[config.mk]
export PLATFORM = asap7
export DESIGN_NAME = pipe_skid_wb
export DESIGN_NICKNAME = d
export VERILOG_FILES = /design/src/rtl/pipe_skid_wb_pkg.sv /design/src/rtl/pipe_skid_wb.sv
export SDC_FILE = /design/constraint.sdc
export NUM_CORES = 1
export LEC_CHECK = 0
export BUFFER_PORTS_ARGS = -buffer_cell BUFx2_ASAP7_75t_R
export CAP_MARGIN = 20
export CORE_MARGIN = 1
export CORE_UTILIZATION = 30
export CORNER = WC
export CTS_CLUSTER_DIAMETER = 5
export DETAILED_ROUTE_END_ITERATION = 10
export SYNTH_ARGS = -nofsm -noshare
export SYNTH_HDL_FRONTEND = slang
export SYNTH_SLANG_ARGS = --single-unit
[constraint.sdc]
# times in ps, capacitances in fF
create_clock -name clk -period 450 [get_ports clk]
set_clock_uncertainty 10 [all_clocks]
set_input_delay 45 -clock clk [delete_from_list [all_inputs] [get_ports clk]]
set_output_delay 45 -clock clk [all_outputs]
set_load 0.5 [all_outputs]
[src/rtl/pipe_skid_wb_pkg.sv]
// Shared definitions for the write-back skid stage.
// Provides the occupancy state encoding and the default widths used by
// pipe_skid_wb (data 32 bits, register address 5 bits, stall vector 5 bits).
package pipe_skid_wb_pkg;

    // Encoding doubles as the occupancy count presented on the port.
    typedef enum logic [1:0] {
        EMPTY = 2'd0,
        ONE   = 2'd1,
        FULL  = 2'd2
    } state_t;

    localparam int DEF_DATA_W  = 32;
    localparam int DEF_ADDR_W  = 5;
    localparam int DEF_STALL_W = 5;

endpackage

[src/rtl/pipe_skid_wb.sv]
// Write-back stage with a two-entry skid buffer.
// Holds a main entry (drives the register-file write port) and a skid
// entry so that in_ready can be registered without losing data when the
// downstream side stops consuming.
//
// Ports:
//   clk, rst                 clock, asynchronous active-high reset
//   in_valid / in_ready      upstream handshake (in_ready is registered)
//   rd_data_i/rd_addr_i/rd_enable_i   upstream write-back payload
//   out_valid / out_ready    downstream handshake (out_valid is registered)
//   rd_data_o/rd_addr_o/rd_enable_o   write-back payload to register file
//   stall_signal             pipeline stall vector, only STALL_BIT is used
//   flush                    synchronous discard of all held entries
//   occupancy                number of held entries (0..2)
module pipe_skid_wb
    import pipe_skid_wb_pkg::*;
#(
    parameter int DATA_W        = DEF_DATA_W,
    parameter int ADDR_W        = DEF_ADDR_W,
    parameter int STALL_W       = DEF_STALL_W,
    parameter int STALL_BIT     = 4,
    parameter bit ZERO_SUPPRESS = 1'b1
) (
    input  logic               clk,
    input  logic               rst,
    input  logic               in_valid,
    output logic               in_ready,
    input  logic [DATA_W-1:0]  rd_data_i,
    input  logic [ADDR_W-1:0]  rd_addr_i,
    input  logic               rd_enable_i,
    output logic               out_valid,
    input  logic               out_ready,
    output logic [DATA_W-1:0]  rd_data_o,
    output logic [ADDR_W-1:0]  rd_addr_o,
    output logic               rd_enable_o,
    input  logic [STALL_W-1:0] stall_signal,
    input  logic               flush,
    output logic [1:0]         occupancy
);

    state_t              r_state;
    state_t              w_next_state;
    logic                r_in_ready;
    logic                r_out_valid;

    logic [DATA_W-1:0]   r_main_data;
    logic [ADDR_W-1:0]   r_main_addr;
    logic                r_main_en;
    logic [DATA_W-1:0]   r_skid_data;
    logic [ADDR_W-1:0]   r_skid_addr;
    logic                r_skid_en;

    logic                w_stall;
    logic                w_accept;
    logic                w_consume;
    logic                w_cap_en;
    logic                w_load_main_in;
    logic                w_load_skid_in;
    logic                w_move_skid;
    logic                w_unused_stall;

    assign w_stall        = stall_signal[STALL_BIT];
    // Remaining stall bits belong to other stages.
    assign w_unused_stall = ^stall_signal;

    assign w_accept  = in_valid && r_in_ready;
    // A stall blocks the hand-off, so entries are retained while stalled.
    assign w_consume = r_out_valid && out_ready && !w_stall;

    // Writes to register 0 are turned into no-ops at capture time.
    assign w_cap_en = rd_enable_i && !(ZERO_SUPPRESS && (rd_addr_i == '0));

    // State register. Handshake flags are derived from the next state so
    // that in_ready never depends combinationally on out_ready.
    always_ff @(posedge clk or posedge rst) begin
        if (rst) begin
            r_state     <= EMPTY;
            r_in_ready  <= 1'b0;
            r_out_valid <= 1'b0;
        end else begin
            r_state     <= w_next_state;
            r_in_ready  <= (w_next_state != FULL);
            r_out_valid <= (w_next_state != EMPTY);
        end
    end

    // Next-state logic; flush overrides every other condition.
    always_comb begin
        w_next_state = r_state;
        if (flush) begin
            w_next_state = EMPTY;
        end else begin
            case (r_state)
                EMPTY: if (w_accept) w_next_state = ONE;
                ONE: begin
                    if (w_accept && !w_consume)
                        w_next_state = FULL;
                    else if (!w_accept && w_consume)
                        w_next_state = EMPTY;
                end
                FULL:  if (w_consume) w_next_state = ONE;
                default: w_next_state = EMPTY;
            endcase
        end
    end

    // Output logic: entry load strobes and the masked write-back port.
    always_comb begin
        w_load_main_in = 1'b0;
        w_load_skid_in = 1'b0;
        w_move_skid    = 1'b0;
        if (!flush) begin
            case (r_state)
                EMPTY: w_load_main_in = w_accept;
                ONE: begin
                    w_load_main_in = w_accept && w_consume;
                    w_load_skid_in = w_accept && !w_consume;
                end
                FULL:  w_move_skid = w_consume;
                default: ;
            endcase
        end

        // The main entry may still hold stale payload after draining, so
        // everything is gated by out_valid.
        rd_data_o   = r_out_valid ? r_main_data : '0;
        rd_addr_o   = r_out_valid ? r_main_addr : '0;
        rd_enable_o = r_main_en && r_out_valid && !w_stall;
    end

    // Main and skid payload registers.
    always_ff @(posedge clk or posedge rst) begin
        if (rst) begin
            r_main_data <= '0;
            r_main_addr <= '0;
            r_main_en   <= 1'b0;
            r_skid_data <= '0;
            r_skid_addr <= '0;
            r_skid_en   <= 1'b0;
        end else if (flush) begin
            r_main_data <= '0;
            r_main_addr <= '0;
            r_main_en   <= 1'b0;
            r_skid_data <= '0;
            r_skid_addr <= '0;
            r_skid_en   <= 1'b0;
        end else begin
            if (w_load_main_in) begin
                r_main_data <= rd_data_i;
                r_main_addr <= rd_addr_i;
                r_main_en   <= w_cap_en;
            end else if (w_move_skid) begin
                r_main_data <= r_skid_data;
                r_main_addr <= r_skid_addr;
                r_main_en   <= r_skid_en;
            end
            if (w_load_skid_in) begin
                r_skid_data <= rd_data_i;
                r_skid_addr <= rd_addr_i;
                r_skid_en   <= w_cap_en;
            end
        end
    end

    assign in_ready  = r_in_ready;
    assign out_valid = r_out_valid;
    assign occupancy = r_state;

endmodule

**Yosys cells after proc, flatten, opt, wreduce, memory -nomap -nowiden**

Index checks and enable logic that the tools add are counted.

- Register bits after elaboration: 80
- Logic and storage cells: 59
- Output and inout port bits: 42
- Input bits: 48

- Equality and inequality tests: 3
- Multiplexer cells: 29
- Reduce and logical (&&, ||, !) cells: 18

Operators with widths:

| cell | count |
|---|---|
| 2-to-1 mux 32 bit | 6 |
| 2-to-1 mux 5 bit | 6 |
| 2-to-1 mux 1 bit | 10 |
| 2-to-1 mux 2 bit | 5 |
| logical AND 1 bit | 9 |
| case mux 2 bit (3 select lines) | 1 |
| logical NOT 5 bit | 1 |
| logical NOT 1 bit | 4 |
| nonzero test 2 bit | 2 |
| nonzero test 3 bit | 1 |
| == test 2 x 1 -> 1 bit (second input constant) | 1 |
| == test 2 bit (second input constant) | 1 |
| logical NOT 2 bit | 1 |
| != test 2 bit (second input constant) | 1 |
| case mux 1 bit (2 select lines) | 1 |

**Longest topological paths before layout**

Gate-level depths: netlist (run 1).

- Depth after elaboration: 8
- Mapped depth: 9
- Gate-level depth less buffers: 5

**Worst setup path after synthesis (run 1)**

No wires, ideal clock.

- Kind: register to register
- Start: register r_out_valid (netlist: out_valid)
- End: register r_main_addr[0]
- Library setup time: 39.0 ps
- Setup slack: 40.9 ps
- Buffers on the path: 2
- Stages on the path, launching flop included: 8
- Required time: 401.0 ps
- Arrival: 360.1 ps
- Period minus slack after synthesis: 409.1 ps
- Path through: DFFASRHQNx1 -> NOR2x1 -> AO21x1 -> NAND2x1 -> BUFx3 -> BUFx2 -> AOI21x1 -> OAI22x1

- Cells in the longest elaborated chain, start to end: 7
- Elaborated cells on any way between the ends: 10
- Those cells by class: mux (6); reduce/logical (4)

Ends and longest elaborated chain:

| element | line | source |
|---|---|---|
| start: declaration | pipe_skid_wb.sv:44 | `logic r_out_valid;` |
| start signal: assignment | pipe_skid_wb.sv:83 | `r_out_valid <= (w_next_state != EMPTY);` |
| logical AND 1 bit (*) (2 in a row) | pipe_skid_wb.sv:68 | `assign w_consume = r_out_valid && out_ready && !w_stall;` |
| logical AND 1 bit | pipe_skid_wb.sv:116 | `w_load_main_in = w_accept && w_consume;` |
| case mux 1 bit (2 select lines) | pipe_skid_wb.sv:113 | `case (r_state)` |
| 2-to-1 mux 1 bit | pipe_skid_wb.sv:112 | `if (!flush) begin` |
| 2-to-1 mux 5 bit | pipe_skid_wb.sv:148 | `if (w_load_main_in) begin` |
| 2-to-1 mux 5 bit | pipe_skid_wb.sv:140 | `end else if (flush) begin` |
| end signal: assignment | pipe_skid_wb.sv:150 | `r_main_addr <= rd_addr_i;` |
| end signal: assignment | pipe_skid_wb.sv:154 | `r_main_addr <= r_skid_addr;` |
| end: declaration | pipe_skid_wb.sv:47 | `logic [ADDR_W-1:0] r_main_addr;` |

Every way passes the cells marked *; elsewhere a longest branch is shown, timed or not.
A chain may end at the register's enable or synchronous reset.

**Worst setup path after layout (run 1)**

- Start: register r_state[1] (netlist: occupancy[1])
- End: register r_main_data[12]

- Cells in the longest elaborated chain, start to end: 5
- Elaborated cells on any way between the ends: 10
- Those cells by class: eq/ne (2); mux (6); reduce/logical (2)

Ends and longest elaborated chain:

| element | line | source |
|---|---|---|
| start: declaration | pipe_skid_wb.sv:41 | `state_t r_state;` |
| start signal: assignment | pipe_skid_wb.sv:81 | `r_state <= w_next_state;` |
| == test 2 x 1 -> 1 bit / logical NOT 2 bit (equally long branches) | pipe_skid_wb.sv:113 |  |
| case mux 1 bit (2 select lines) | pipe_skid_wb.sv:113 |  |
| 2-to-1 mux 1 bit | pipe_skid_wb.sv:112 |  |
| 2-to-1 mux 32 bit | pipe_skid_wb.sv:148 |  |
| 2-to-1 mux 32 bit | pipe_skid_wb.sv:140 |  |
| end signal: assignment | pipe_skid_wb.sv:149 | `r_main_data <= rd_data_i;` |
| end signal: assignment | pipe_skid_wb.sv:153 | `r_main_data <= r_skid_data;` |
| end: declaration | pipe_skid_wb.sv:46 | `logic [DATA_W-1:0] r_main_data;` |

Several ways; a longest one is shown, not always the timed one.

==> metrics, run 1 <==
Clock Tree Root=BUFx4; Post-DRT Antenna Nets=0; RSZ-0062 raised after global routing=no; r2r startpoint=occupancy[1]; Critical path buffers and inverters=2; # port buffers=85; run status=complete, no violations; worst setup path startpoint=occupancy[1]; post-CTS setup buffer count=0; Util after Layout=0.406; Sw Ratio=0.364; Crit-path slowest cell=DFFASRHQNx1; Tmin final=433 ps; residual DRC count=0; sequential share of power=0.391; Synth cell types=25; Main synth FF type=DFFASRHQNx1; Clock power frac=0.313; sw power=0.000117 W; syn avg cell area=0.159 um2; Final Hold Viols=0; Die Span Y=16.1 um; Tot GR Track Use=0.0705; Setup crit end kind=flip-flop; CP top delay family=buffers and inverters; DRT Pass-1 Iters=3; max-cap viol count=0; worst min path class=in2async; most area-consuming cells after synthesis=DFFASRHQNx1 (51%), OAI22x1 (9.3%), AO22x1 (8.1%); Crit Path Category=reg2reg; die area=260 um2; period utilization=0.962; leading area contributor after synthesis=DFFASRHQNx1; f_max=2310 MHz; Core ar.=193 um2; Startpoint Class=flip-flop; cells after synthesis=376; Worst-Skew Late Latency=93 ps; P_leak=724 nW; Num Clock Sinks=80; Initial DRC Count=113; top cell type's share of synthesized area=0.507; Area Overhead vs Synth=31.3%; flops & latches, synth=80; Max VDD drop=1420 uV; Filler Cell Count=921; drt wl/cell=2.04 um; WP data arrival=481 ps; Cell Rows=51; ys async rst share=1.00; Comb power frac=0.296; worst slew pin tran=181 ps; Synth Cell Area=59.8 um2; htree depth=3; final setup fails=0; setup tns final=0 ps; relative max-transition margin=0.436; diode count=0; drt total wl=1470 um; Clock Pin Slew Worst Setup and Hold Paths=36 ps; TritonCTS buffer count=9; GP Congestion=0.537; Synth top cells by count=DFFASRHQNx1 (80), INVx1 (45), AND3x1 (41), AOI21x1 (41); DR vias=4683; pwr/cell area=4100 nW/um2; final max-slew violation count=0; Yosys warning count=1; Worst Path Max Fanout=29; WP data required=498 ps; CTS tree=built; cells along the critical path=AND3x1, BUFx3, NAND2x1, BUFx6f, AOI21x1, OAI22x1; Starting Density=0.309; number of global-route vias before repair=4547; largest net degree at the start of global routing=40; Reg2Reg Setup Slack=17 ps; global-route wire length before repair=2340 um; most frequent cell after synthesis=DFFASRHQNx1; slowest stage delay, CP=111 ps; layout cell share with drive strength beyond 1=0.339; Die Wd=16.1 um; register area share after synthesis=0.507; clock buffer depth=2; GRT overflow=0; P_int=0.000204 W; Final #Nets=665; vias per cell=6.50; I/O pins=90; hpwl dp=974 um
per-stage QoR:
step / instances / worst slack, ps / power (W) / hold slack (ps) / area, um2
6_report: 721 / 17.0 / 0.000322 / 3.59 / 78.5
3_3_place_gp: 629 / 6.88 / 0.000213 / 68.3 / 71.1
3_5_place_dp: 629 / 2.41 / 0.000214 / 69.3 / 71.1
4_1_cts: 721 / 9.58 / 0.000323 / 3.26 / 78.4
5_1_grt: 721 / 1.38 / 0.000334 / 0.179 / 78.5
2_1_floorplan: 455 / 25.7 / 0.000197 / 30.9 / 63.2
layout make-up:
class / count / area (um2) / share of cell area
tie: 80 / 3.50 / 0.0446
sequential: 80 / 30.3 / 0.386
tap: 102 / 2.97 / 0.0379
clock buffer: 13 / 1.55 / 0.0197
timing repair buffer: 186 / 14.1 / 0.179
multi-input combinational: 213 / 24.0 / 0.305
inverter: 47 / 2.13 / 0.0271
registers in the layout, summed over array words and instances (netlist names):
name,cells
in_ready,1
occupancy,2
out_valid,1
r_main_addr,5
r_main_data,32
r_main_en,1
r_skid_addr,5
r_skid_data,32
r_skid_en,1
path summary, 6_finish.rpt:
kind                                        end  depth (start not counted)
max in group asynchronous       r_main_data[20]                          4
worst max-delay path            r_main_data[12]                          6
worst max register to register  r_main_data[12]                          6
worst min-delay path             r_skid_data[6]                          3
worst min register to register        r_main_en                          1
min in group clk                   occupancy[1]                          3
repair_timing:
action	4_1_cts	5_1_grt
endpoints found under the hold margin	114	0
gates resized for setup	5	2
setup endpoints to repair	48	1
hold buffers	79	0
layout by cell type (no fill, tap or decap):
master and count:
INVx3 2, OR5x1 1, NAND2x1 1, BUFx2 177, BUFx3 4, AOI21x1 41, OR2x2 1, OA21x2 3
OR3x1 2, INVx2 1, AO32x1 1, NOR3x1 2, BUFx8 2, NOR2x1 38, AO21x2 1, OAI21x1 1
AO21x1 1, AO22x1 37, OAI22x1 38, AND4x1 1, AND3x1 41, AND2x2 3, BUFx5 2, BUFx10 2
INVx1 44, TIEHIx1 80, DFFASRHQNx1 80, BUFx4 9, BUFx6f 3
cells by family (layout without fill, tap and decap cells):
kind of cell    count (synthesis)  in the layout  share of synthesized area
compound gates                123            123                      0.266
simple gates                   90             90                      0.135
buf+inv                        82            246                     0.0912
flops                          80             80                      0.507
other cells                     1             80                   0.000732
worst min-delay path: cells and delay by family:
family / cells / cell delay (ps)
buffers and inverters: 3 / 114
power by group through the flow:
stage	Sequential, W	Clock (W)	Combinational (W)
floorplan	0.000128	0	0.0000696
global placement	0.000129	0	0.0000847
detailed placement	0.000129	0	0.0000855
CTS	0.000126	0.000102	0.0000951
global route	0.000126	0.000107	0.000101
finish	0.000126	0.000101	0.0000953
per-layer routing:
metal,GRT usage,part of all wire,vias up,routed length (um)
M1,-,-,1697,-
M2,0.166,0.37,2607,551
M3,0.134,0.47,328,696
M4,0.0222,0.12,51,170
M5,0.0241,0.036,0,53
M6,0,0,0,0
M7,0,0,-,0
No activity file was read; power rests on OpenSTA's default activity.
==> inputs of run 2 (changes only) <==
==> constraint.sdc (replaced) <==
# times in ps, capacitances in fF
create_clock -name clk -period 450 [get_ports clk]
set_clock_uncertainty 10 [all_clocks]
set_input_delay 45 -clock clk [delete_from_list [all_inputs] [get_ports clk]]
set_output_delay 45 -clock clk [all_outputs]
set_load 1 [all_outputs]
==> run 2 against run 1 <==
- count of clock-buffer cells in the layout is the same
- via count stayed put
- largest power group unchanged
- worst hold slack hardly changed
- highest routed layer unchanged
- critical endpoint unchanged
- clock power about the same
- setup slack hardly changed
==> metrics, run 2 (synthesis results as in run 1) <==
run status=complete, no violations; die area=260 um2; drt wl/cell=2.04 um; I/O pins=90; worst min path class=in2async; Critical path buffers and inverters=2; DRT Pass-1 Iters=3; WP data required=498 ps; worst slew pin tran=181 ps; Tot GR Track Use=0.0705; hpwl dp=974 um; htree depth=3; Clock Pin Slew Worst Setup and Hold Paths=36 ps; Clock Tree Root=BUFx4; Final Hold Viols=0; TritonCTS buffer count=9; drt total wl=1470 um; Post-DRT Antenna Nets=0; Num Clock Sinks=80; slowest stage delay, CP=111 ps; P_leak=725 nW; pwr/cell area=4110 nW/um2; GP Congestion=0.537; Startpoint Class=flip-flop; most common cell after layout, fill and taps aside=BUFx2; Worst-Skew Late Latency=93 ps; max-cap viol count=0; period utilization=0.962; f_max=2310 MHz; Final #Nets=665; Crit Path Category=reg2reg; Cell Rows=51; Util after Layout=0.406; Area Overhead vs Synth=31.4%; CP top delay family=buffers and inverters; Tmin final=433 ps; Setup crit end kind=flip-flop; setup tns final=0 ps; residual DRC count=0; Core ar.=193 um2; largest net degree at the start of global routing=40; cells along the critical path=AND3x1, BUFx3, NAND2x1, BUFx6f, AOI21x1, OAI22x1; Max VDD drop=1420 uV; Initial DRC Count=113; Largest regs=r_main_data (32), r_skid_data (32); layout cell share with drive strength beyond 1=0.339; Worst Path Max Fanout=29; relative max-transition margin=0.436; Die Span Y=16.1 um; diode count=0; Starting Density=0.309; final max-slew violation count=0; most frequent cells in the layout=BUFx2 (177), DFFASRHQNx1 (80), TIEHIx1 (80), INVx1 (44); clock buffer depth=2; # port buffers=85; GRT overflow=0; global-route wire length before repair=2340 um; Crit-path slowest cell=DFFASRHQNx1; RSZ-0062 raised after global routing=no; vias per cell=6.50; final setup fails=0; Filler Cell Count=921; DR vias=4683; number of global-route vias before repair=4547; Die Wd=16.1 um; CTS tree=built; WP data arrival=481 ps; post-CTS setup buffer count=0
==> run 2: changes by cell type in the layout (fill, tap and decap cells not counted) <==
cell / delta
BUFx12: +1
BUFx10: -1
==> run 2: path summary, 6_finish.rpt <==
check                             start              end  slack [ps]  cells past startpoint
max reg2reg                occupancy[1]  r_main_data[12]          17                      6
max                        occupancy[1]  r_main_data[12]          17                      6
min reg2reg                   r_main_en        r_main_en          74                      1
min in group clk              out_ready     occupancy[1]           6                      3
max in group asynchronous           rst  r_main_data[20]         280                      4
min                                 rst   r_skid_data[6]           4                      3
==> run 2: area by class of cell <==
cell class	instances	area, um2	share of cell area
tie cells	80	3.50	0.0446
repair buffers	186	14.1	0.179
well taps	102	2.97	0.0379
multi-input cells	213	24.0	0.305
inverters	47	2.13	0.0271
clock buffers	13	1.55	0.0197
flip-flops and latches	80	30.3	0.386
==> run 2: metal layers <==
metal,global-route usage,routed length [um],up-vias
M2,0.166,551,2607
M5,0.0241,53,0
M6,0,0,0
M7,0,0,-
M4,0.0222,170,51
M3,0.134,696,328
M1,-,-,1697
==> run 2: repair_timing <==
action / CTS / global route
endpoints found under the hold margin: 114 / 0
endpoints found under the setup margin: 48 / 1
hold buffers: 79 / 0
gates resized for setup: 5 / 3
==> run 2: worst reg2reg max path, delay by kind of cell (launching register included) <==
kind,cells,stage delay [ps]
buffers and inverters,2,125
DFF,1,111
and+or+nand+nor,2,90
AOI/OAI and AO/OA,2,62
==> run 2: report_power, final <==
group | total [W] | leakage, nW | internal, W | switching, W
logic | 0.0000962 | 545 | 0.0000382 | 0.0000574
registers | 0.000126 | 153 | 0.000117 | 0.00000843
clock network | 0.000101 | 26.6 | 0.0000487 | 0.0000518
==> run 2: stage by stage <==
| step | instances | area [um2] | worst slack (ps) | power (W) | hold WS [ps] |
|---|---|---|---|---|---|
| finish | 721 | 78.5 | 17.0 | 0.000322 | 3.59 |
| detailed placement | 629 | 71.1 | 2.41 | 0.000215 | 69.3 |
| CTS | 721 | 78.4 | 7.71 | 0.000324 | 3.26 |
| floorplan | 455 | 63.2 | 25.7 | 0.000198 | 30.9 |
| global route | 721 | 78.5 | 0.0629 | 0.000335 | 0.179 |
| global placement | 629 | 71.1 | 6.88 | 0.000214 | 68.3 |
